$ cat config.mk
export PLATFORM = ihp-sg13g2
export DESIGN_NAME = estagio_busca
export DESIGN_NICKNAME = d
export VERILOG_FILES = /design/src/rtl/estagio_busca.sv
export SDC_FILE = /design/constraint.sdc
export NUM_CORES = 1
export LEC_CHECK = 0
export BUFFER_PORTS_ARGS = -buffer_cell sg13g2_buf_2
export CAP_MARGIN = 10
export CORE_MARGIN = 20
export CORE_UTILIZATION = 57
export CTS_CLUSTER_DIAMETER = 100
export DETAILED_ROUTE_END_ITERATION = 10
export PLACE_DENSITY = 0.91
export SETUP_SLACK_MARGIN = 0.2
export SYNTH_ARGS = -nofsm -noshare
export SYNTH_HDL_FRONTEND = slang
export SYNTH_SLANG_ARGS = --single-unit
$ cat constraint.sdc
create_clock -name clock -period 1.7 [get_ports clock]
set_clock_uncertainty 0.15 [all_clocks]
set_input_delay 0.255 -clock clock [delete_from_list [all_inputs] [get_ports clock]]
set_output_delay 0.255 -clock clock [all_outputs]
set_load 0.02 [all_outputs]
$ cat src/rtl/estagio_busca.sv
// Instruction-fetch stage: holds the PC, issues single-outstanding fetches and
// presents each word with its PC in the IF/ID register, with stall, redirect and flush.
module estagio_busca #(
  parameter logic [31:0] RESET_PC = 32'h00000000,
  parameter logic [31:0] NOP      = 32'h00000013
) (
  input  logic        clock,
  input  logic        reset,
  input  logic        stall,
  input  logic        desvio_tomado,
  input  logic [31:0] alvo_desvio,
  output logic        mem_req,
  output logic [31:0] mem_addr,
  input  logic        mem_ack,
  input  logic [31:0] mem_rdata,
  output logic [31:0] instrucao,
  output logic [31:0] pc_saida,
  output logic        valido,
  output logic [31:0] contador_busca
);

  localparam int unsigned XLEN = 32;
  localparam logic [XLEN-1:0] PASSO_PC = XLEN'(4);
  localparam logic [XLEN-1:0] MASCARA_ALINHA = ~XLEN'(3);

  typedef enum logic [1:0] {
    INICIO   = 2'd0,
    REQ      = 2'd1,
    HOLD     = 2'd2,
    DESCARTE = 2'd3
  } estado_t;

  estado_t         estado, estado_n;
  logic [XLEN-1:0] pc, pc_n;
  logic [XLEN-1:0] buf_instr, buf_instr_n;
  logic [XLEN-1:0] buf_pc, buf_pc_n;
  logic [XLEN-1:0] instrucao_n, pc_saida_n, contador_n, mem_addr_n;
  logic            valido_n, mem_req_n;
  logic            slot_livre, consumido;
  logic [XLEN-1:0] alvo_alinhado;

  assign slot_livre    = ~valido | ~stall;
  assign consumido     = valido & ~stall;
  assign alvo_alinhado = alvo_desvio & MASCARA_ALINHA;

  // State and datapath registers
  always_ff @(posedge clock) begin
    if (reset) begin
      estado         <= INICIO;
      pc             <= RESET_PC;
      buf_instr      <= '0;
      buf_pc         <= '0;
      instrucao      <= NOP;
      pc_saida       <= '0;
      valido         <= 1'b0;
      contador_busca <= '0;
      mem_req        <= 1'b0;
      mem_addr       <= RESET_PC;
    end else begin
      estado         <= estado_n;
      pc             <= pc_n;
      buf_instr      <= buf_instr_n;
      buf_pc         <= buf_pc_n;
      instrucao      <= instrucao_n;
      pc_saida       <= pc_saida_n;
      valido         <= valido_n;
      contador_busca <= contador_n;
      mem_req        <= mem_req_n;
      mem_addr       <= mem_addr_n;
    end
  end

  // Next-state and next-output logic
  always_comb begin
    estado_n    = estado;
    pc_n        = pc;
    buf_instr_n = buf_instr;
    buf_pc_n    = buf_pc;
    instrucao_n = instrucao;
    pc_saida_n  = pc_saida;
    valido_n    = valido;
    contador_n  = contador_busca;

    case (estado)
      INICIO: begin
        estado_n = REQ;
      end

      REQ: begin
        if (desvio_tomado) begin
          pc_n        = alvo_alinhado;
          valido_n    = 1'b0;
          instrucao_n = NOP;
          buf_instr_n = '0;
          buf_pc_n    = '0;
          estado_n    = mem_ack ? REQ : DESCARTE;
        end else if (mem_ack) begin
          pc_n = pc + PASSO_PC;
          if (slot_livre) begin
            instrucao_n = mem_rdata;
            pc_saida_n  = pc;
            valido_n    = 1'b1;
            contador_n  = contador_busca + XLEN'(1);
          end else begin
            buf_instr_n = mem_rdata;
            buf_pc_n    = pc;
            estado_n    = HOLD;
          end
        end else if (consumido) begin
          valido_n    = 1'b0;
          instrucao_n = NOP;
        end
      end

      HOLD: begin
        if (desvio_tomado) begin
          pc_n        = alvo_alinhado;
          valido_n    = 1'b0;
          instrucao_n = NOP;
          buf_instr_n = '0;
          buf_pc_n    = '0;
          estado_n    = REQ;
        end else if (!stall) begin
          instrucao_n = buf_instr;
          pc_saida_n  = buf_pc;
          valido_n    = 1'b1;
          contador_n  = contador_busca + XLEN'(1);
          estado_n    = REQ;
        end
      end

      DESCARTE: begin
        // Response to the abandoned address is swallowed; only the PC may move
        if (desvio_tomado) begin
          pc_n        = alvo_alinhado;
          valido_n    = 1'b0;
          instrucao_n = NOP;
        end
        if (mem_ack) begin
          estado_n = REQ;
        end
      end

      default: begin
        estado_n = INICIO;
      end
    endcase

    mem_req_n  = (estado_n == REQ) || (estado_n == DESCARTE);
    // In DESCARTE the bus keeps the old address until the ack arrives
    mem_addr_n = (estado_n == DESCARTE) ? mem_addr : pc_n;
  end

endmodule

* Yosys cells after proc, flatten, opt, wreduce, memory -nomap -nowiden
Cells that the tools add are included. Widths: inputs -> output; s select.
Cells by class: $add $sub $neg 2, $mul 0, div/mod/pow operators 0, magnitude comparators 0, equal/unequal tests 17, shift operators 0, mux-type cells 49, bitwise gates (word level) 4, reductions and logical operators 8
Operators with widths (number):
- $mux 32 | 27
- $pmux 32 s2 | 5
- $pmux 32 s3 | 1
- $add 32x1->32 const B | 1
- $add 32x3->32 const B | 1
- $mux 2 | 7
- $ne 2x2->1 const B | 7
- $ne 3x3->1 const B | 3
- $ne 4x4->1 const B | 2
- $pmux 2 s4 | 1
- $mux 1 | 7
- $eq 2x2->1 const B | 3
- $reduce_and 6->1 | 1
- $reduce_and 5->1 | 1
- $eq 2x1->1 const B | 2
- $reduce_and 4->1 | 1
- $pmux 1 s3 | 1
- $reduce_bool 3->1 | 1
- $logic_not 2->1 | 1
- $not 1->1 | 2
- $reduce_bool 2->1 | 1
- $reduce_or 2->1 | 1
- $and 1x1->1 | 1
- $logic_or 1x1->1 | 1
- $or 1x1->1 | 1
Storage, ports and cells: register bits after elaboration 228, bits in latches 0, bits in writable memories 0, bits in read-only memories 0, input port bits 69, output and inout bits 130, logic and storage cells 90, memories 0

* Logic depth before layout (Yosys ltp)
Gate-level depths: netlist of run 1.
word-level depth 8, mapped depth 9, gate-level depth less buffers 6

* Least setup slack after synthesis of run 1
No wires, ideal clock.
path type register to register, start point reg pc[3], end point reg mem_addr[19], library setup time 118 ps, arrival 1259 ps, data required time 1432 ps, path slack 173 ps, cell stages (with the launch flop) 9, path buffers 2, clock period less this slack 1527 ps, path through dfrbpq_1 buf_8 nand4_1 buf_4 nor4_2 nand3_1 or4_1 nand4_1 and3_1
Between the ends: cells in the longest elaborated chain, start to end 4
RTL lines:
- from (decl) | RTL line 34 | logic [XLEN-1:0] pc, pc_n;
- from (signal assigned) | RTL line 61 | pc <= pc_n;
- $add 32x3->32 | RTL line 98 | pc_n = pc + PASSO_PC;
- $mux 32 | RTL line 97 | end else if (mem_ack) begin
- $mux 32 | RTL line 90 | if (desvio_tomado) begin
- $pmux 32 s2 | RTL line 84 | case (estado)
- to (signal assigned) | RTL line 69 | mem_addr <= mem_addr_n;
- to (decl) | RTL line 13 | output logic [31:0] mem_addr,
No other way between the ends. A chain may end at the register's enable or synchronous reset.

* Final worst setup path of run 1
start point reg pc[3], end point reg mem_addr[29]
The elaborated chain is that of the path after synthesis.

==> results of run 1 <==
## per-stage QoR
step                area, sq um  hold slack (ns)
floorplan                 22510           0.1229
global placement          25230           0.1301
detailed placement        25250           0.1357
CTS                       27910        0.0007123
global route              28710         0.004379
finish                    28710          0.02078
## synthesized netlist by cell type, types with 9 or more instances
cell / instances / area share, %
a21oi_1: 102 / 4.4
xnor2_1: 14 / 0.97
buf_1: 103 / 3.6
o21ai_1: 54 / 2.3
nor4_1: 11 / 0.57
dfrbpq_1: 227 / 53
and2_1: 19 / 0.83
a221oi_1: 45 / 3.1
mux2_1: 36 / 3.1
nor3_1: 85 / 3.7
xor2_1: 10 / 0.70
a22oi_1: 18 / 0.94
nand2_1: 116 / 4.0
nor2_1: 186 / 6.5
or2_1: 11 / 0.48
nor2b_1: 18 / 0.78
nand3_1: 105 / 4.6
inv_1: 38 / 0.99
buf_2: 19 / 0.83
nand4_1: 24 / 1.3
nand2b_1: 9 / 0.39
## power by group
group | internal, W | switching, W
logic | 0.000556 | 0.000857
clock network | 0.00320 | 0.00164
registers | 0.00755 | 0.000108
total | 0.0113 | 0.00261
## worst paths after layout
| kind | end | slack (ns) | cells past startpoint |
|---|---|---|---|
| hold reg to reg | buf_instr[4]$_SDFFE_PP0P_ | 0.15 | 2 |
| hold / removal | buf_instr[12]$_SDFFE_PP0P_ | 0.02 | 3 |
| setup reg to reg | mem_addr[29]$_SDFFE_PP0N_ | -0.09 | 7 |
| setup / recovery | mem_addr[29]$_SDFFE_PP0N_ | -0.09 | 7 |
## critical path: stages (launching register included)
cell and delay, ns:
dfrbpq_1 0.19, nand4_1 0.15, buf_2 0.14, or4_1 0.26, nor4_2 0.20, nand2b_1 0.14
a221oi_1 0.29, a21oi_1 0.13
## per-layer routing
layer / part of all wire (%) / vias to the layer above
Metal1: - / 5724
Metal2: 49 / 5687
Metal3: 38 / 1061
Metal4: 13 / 43
Metal5: 0.36 / -
## state kept, by name, indices dropped and copies added (netlist names)
signal	count
buf_instr	32
buf_pc	32
contador_busca	32
estado	2
instrucao	32
mem_addr	32
pc	32
pc_saida	32
valido	1
## cell type report
type / count / area [sq um]
repair buffers: 514 / 5108
clock buffers: 42 / 1709
tie cells: 227 / 1647
fillers: 1189 / 6679
flip-flops and latches: 227 / 11140
multi-input cells: 894 / 8900
inverters: 38 / 206.8
## what timing repair did
action / 4_1_cts / 5_1_grt
setup endpoints to repair: 198 / 146
resized for setup: 56 / 83
gates cloned: 0 / 0
setup buffers: 32 / 41
hold buffers: 26 / 1
pin swaps: 43 / 62
endpoints found under the hold margin: 26 / 1
## cells by family (layout without fill, tap and decap cells)
family                    count (synthesis)  after routing  share of synthesized area, %
DFF                                     227            227                         53.32
xor gates and xnor gates                 24             24                         1.670
AOI/OAI and AO/OA                       224            224                         11.17
and+or+nand+nor                         610            610                         24.91
buffers and inverters                   164            594                         5.768
muxes                                    36             36                         3.132
other                                     1            227                       0.03480
==> reports/metrics.cfg, run 1 <==
[floorplanning]
num_rows = 49
taps = 0
dieWidth_microns = 231.3
fp.dieH_microns = 231.3
ioPinCount = 199
start_util_pct = 58.94
fp.dieArea_sq_um = 53490
fp.coreArea_sq_um = 35380

[sta]
max_freq_mhz = 558.3
finalHoldViolations = 0
post-route-period-util_pct = 105.4
setup_slack_ns = -0.09108
setup_viol = 10
rsz0062_at_grt = yes
max_slew.worst_pin.slew_ns = 0.2620
slew_headroom_pct = 89.55
drv_fanout = 0
post-route-min-period_ns = 1.791
maxSlewViolCount = 0
setup_tns_ns = -0.3645

[hold_path]
holdCritPathClass = in2reg
holdCritStartpoint = mem_rdata[12]

[route]
routed_wl_mm = 59.62
avgRoutedWirePerCell_microns = 30.70
wl_metal4_mm = 7.555
routed_via_density = 6.444
routedLengthmetal2_mm = 29.20
firstDrtPassIters = 5
antenna_left = 0
num_vias = 12520
drc_errors = 0
metal3_length_mm = 22.65
initialDrtViolationCount = 1596

[outcome]
violations = negative setup slack
run_status = complete, but fails checks

[grt]
use_metal3_pct = 18.12
metal2_usage_pct = 34.09
overflow = 0
grt_use_total_pct = 12.99
grtUsagemetal4_pct = 1.713
grt_pass1_wl_mm = 81.92
grt_max_degree = 9
busiest_layer = Metal2
first_global_vias = 11410
antenna_found_initial = 0

[setup_path]
required_ns = 1.70
critPathLaunchType = register
critPathArrivalTime_ns = 1.79
critPathLaunch = pc[3]$_SDFF_PP0_
critPathKind = reg2reg
reg2reg_from = pc[3]$_SDFF_PP0_
crit_path_end_kind = register
worst-path-max-fanout = 4

[logic_synthesis]
ys.flop_type = dfrbpq_1
synthCells = 1286
seq_area_frac_synth_pct = 53.32
synth.cell_area_sq_um = 20860
yosys_register_bits = 227
ys_types = 34
ys_warn_count = 1
syn_area_per_cell_sq_um = 16.22

[clocking]
clock_latency_ns = 0.30
clockBufferDepth = 3
clock_sinks = 227
cts_tree = done
cts-buffers-inserted = 38
clk_pin_slew_worst_paths_ns = 0.03
h-tree-depth = 3
cts_root_buf = buf_8

[pwr]
leakage_nw = 666.2
ir_worst_vdd_mv = 9.111
powerDensity_nw_per_um2 = 484.9
finalPower_w = 0.01392

[cells_and_area]
final_nets = 2009
synthToLayoutAreaGrowth_pct = 37.63
n_antenna_cell = 0
final_util_pct = 81.13
drive_above_1_share_pct = 21.78
final_common_cell = buf_2
post_layout_nonfiller_instances = 1942
final_cell_mix = buf_2 (254), tiehi (227), dfrbpq_1 (219)

[place]
dpl.cell_count = 1800
dp_hpwl_mm = 38.96
gp_congestion = 0.5680
numPortBuffers = 196
dp_slack_ns = -0.1209

[run]
maxCapViolCount = 0

No activity file was read; power rests on OpenSTA's default activity.
==> run 2: changes to the inputs <==
--- a/config.mk
+++ b/config.mk
@@ -5,10 +5,11 @@
 export SDC_FILE = /design/constraint.sdc
 export NUM_CORES = 1
 export LEC_CHECK = 0
-export BUFFER_PORTS_ARGS = -buffer_cell sg13g2_buf_2
+export BUFFER_PORTS_ARGS = -buffer_cell sg13g2_buf_1
 export CAP_MARGIN = 10
 export CORE_MARGIN = 20
 export CORE_UTILIZATION = 57
+export CTS_BUF_LIST = sg13g2_buf_16
 export CTS_CLUSTER_DIAMETER = 100
 export DETAILED_ROUTE_END_ITERATION = 10
 export PLACE_DENSITY = 0.91
==> reports/metrics.cfg, run 2 (same netlist as run 1, synthesis figures left out) <==
[cells_and_area]
fill_cells = 1161  ; -2.4%
final_nets = 2004  ; -0.25%
n_antenna_cell = 0  ; unchanged
drive_above_1_share_pct = 15.07  ; -6.7 points
final_common_cell = buf_1
final_cell_mix = buf_1 (403), tiehi (227), dfrbpq_1 (220)
seq_area_sq_um = 11130  ; about the same
post_layout_nonfiller_instances = 1937  ; -0.26%
synthToLayoutAreaGrowth_pct = 38.30
multi_input_area_sq_um = 9286  ; +4.3%

[route]
firstDrtPassIters = 5  ; unchanged
routed_wl_mm = 62.32  ; +4.5%
drc_errors = 0  ; unchanged
initialDrtViolationCount = 1423  ; -11%
antenna_left = 0  ; unchanged
routed_via_density = 6.599  ; +2.4%
avgRoutedWirePerCell_microns = 32.17  ; +4.8%
num_vias = 12780  ; +2.1%

[pwr]
clkPwrFrac_pct = 37.0  ; +2.2 points
powerDensity_nw_per_um2 = 499.4  ; +3.0%
p_comb_share_pct = 9.8  ; -0.4 points
swShare_pct = 19.09  ; +0.36 points
p_int_w = 0.01165  ; +3.0%
finalPower_w = 0.01440  ; +3.5%
seq_power_share_pct = 53.2  ; -1.8 points
p_sw_w = 0.002750  ; +5.5%
leakage_nw = 654.0  ; -1.8%
ir_worst_vdd_mv = 9.676  ; +6.2%

[outcome]
violations = negative setup slack
run_status = complete, but fails checks

[place]
dpl.cell_count = 1811  ; +0.61%
numPortBuffers = 196  ; unchanged
dp_hpwl_mm = 38.88  ; -0.19%
gp_congestion = 0.5697  ; +0.30%

[clocking]
cts-buffers-inserted = 38  ; unchanged
cts_tree = done
cts_hold_buf = 0  ; -100%
clockBufferDepth = 3  ; unchanged
clk_pin_slew_worst_paths_ns = 0.03  ; about the same
clock_latency_ns = 0.26  ; -0.04 ns
h-tree-depth = 3  ; unchanged
clock_sinks = 227  ; unchanged
cts_root_buf = buf_16

[setup_path]
reg2reg_from = pc[8]$_SDFF_PP0_
worst-path-max-fanout = 5  ; +1
cp_slowest_stage_delay_ns = 0.25  ; -0.04 ns
crit_family = simple AND/OR/NAND/NOR gates
rrSetupSlack_ns = -0.18  ; -0.09 ns
critPathArrivalTime_ns = 1.87  ; +0.08 ns
rr_worst_depth = 9  ; +2
worst_path_most_repeated_cell = buf_1
regToRegEndpoint = pc[21]$_SDFF_PP0_
path_cells = nand4_1 -> buf_2 -> nor4_2 -> nand3_1 -> buf_4 -> o21ai_1 -> buf_1 -> buf_1 -> and4_1
path_buf_inv = 4  ; +3
crit_path_end_kind = register
critPathKind = reg2reg
crit_slowest_cell = nor4_2
critPathLaunchType = register
critPathLaunch = pc[8]$_SDFF_PP0_
required_ns = 1.69  ; about the same

[sta]
setup_tns_ns = -0.7584  ; -0.3939 ns
rsz0062_at_grt = yes
setup_slack_ns = -0.1795  ; -0.08845 ns
max_slew.worst_pin.slew_ns = 0.2595  ; -0.002480 ns
post-route-min-period_ns = 1.880  ; +0.08845 ns
drv_fanout = 0  ; unchanged
max_freq_mhz = 532.0  ; -4.7%
slew_headroom_pct = 89.65  ; +0.099 points
post-route-period-util_pct = 110.6  ; +5.2 points
holdWs_ns = 0.05123  ; +0.03045 ns
maxSlewViolCount = 0  ; unchanged
finalHoldViolations = 0  ; unchanged
setup_viol = 15  ; +5

[floorplanning]
ioPinCount = 199  ; unchanged
start_util_pct = 58.94  ; unchanged
num_rows = 49  ; unchanged
taps = 0  ; unchanged
dieWidth_microns = 231.3  ; unchanged
fp.dieArea_sq_um = 53490  ; unchanged
fp.coreArea_sq_um = 35380  ; unchanged
fp.dieH_microns = 231.3  ; unchanged

[hold_path]
worstHoldPathCells = 3  ; unchanged
holdCritStartpoint = mem_rdata[23]
holdCritPathClass = in2reg
hold_end = buf_instr[23]$_SDFFE_PP0P_

[grt]
grt_use_total_pct = 12.83  ; -0.16 points
grt_max_degree = 9  ; unchanged
antenna_found_initial = 0  ; unchanged
first_global_vias = 11290  ; -1.0%
overflow = 0  ; unchanged
grt_pass1_wl_mm = 80.74  ; -1.4%

[run]
maxCapViolCount = 0  ; unchanged

-- run 2: cell count changes in the layout (fill, tap and decap cells not counted), moves of 12 or more --
cell | before | now
nor3_1 | 64 | 32
nor3_2 | 24 | 56
buf_8 | 42 | 30
buf_2 | 254 | 58
nor2_1 | 176 | 147
buf_16 | 34 | 50
buf_1 | 186 | 403
nor2_2 | 10 | 39
dlygate4sd3_1 | 27 | 0
-- run 2: worst max-delay path by stage --
stage / end / slack, ns / depth (start not counted)
final: pc[21]$_SDFF_PP0_ / -0.18 / 9
after global routing: pc[21]$_SDFF_PP0_ / -0.16 / 9
after CTS: contador_busca[31]$_SDFFE_PP0P_ / 0.07 / 8
after detailed placement: contador_busca[31]$_SDFFE_PP0P_ / -0.09 / 9
after global placement: mem_addr[27]$_SDFFE_PP0N_ / -0.02 / 9
after floorplan: contador_busca[24]$_SDFFE_PP0P_ / 0.20 / 8
-- run 2: stage by stage --
| step | instance area [sq um] | utilization [%] | setup WS, ns |
|---|---|---|---|
| after floorplan | 22510 | - | 0.2031 |
| after global placement | 24920 | 70.42 | -0.02409 |
| after detailed placement | 24930 | 70.44 | -0.09411 |
| after CTS | 27300 | 77.15 | 0.07263 |
| after global routing | 28850 | 81.52 | -0.1643 |
| final | 28850 | 81.52 | -0.1795 |
-- run 2: cell type report --
cell class              instances  area share, %
multi-input cells             894          32.19
flip-flops and latches        227          38.60
inverters                      38         0.7171
tie cells                     227          5.711
clock buffers                  42          6.605
repair buffers                509          16.18
-- run 2: power by group through the flow --
stage,sequential [W],clock (W),combinational [W]
floorplan,0.00777,0,0.000588
global placement,0.00769,0,0.00110
detailed placement,0.00770,0,0.00113
CTS,0.00765,0.00528,0.00117
global route,0.00768,0.00552,0.00151
finish,0.00767,0.00533,0.00141
-- run 2: layer usage --
layer	part of all wire, %	routed length, microns	global-route usage (%)
Metal5	0.28	176	0
Metal4	15	9600	1.989
Metal3	37	23240	17.58
Metal2	47	29300	33.78
-- run 2: worst min-delay path, delay by kind of cell --
kind / cells / cell delay, ns
buffers and inverters: 1 / 0.06
AOI/OAI and AO/OA: 1 / 0.05
and+or+nand+nor: 1 / 0.04
-- run 2: timing repair --
item,4_1_cts,5_1_grt
endpoints found under the setup margin,191,169
resized for setup,48,179
setup buffers,29,55
pin swaps,39,110
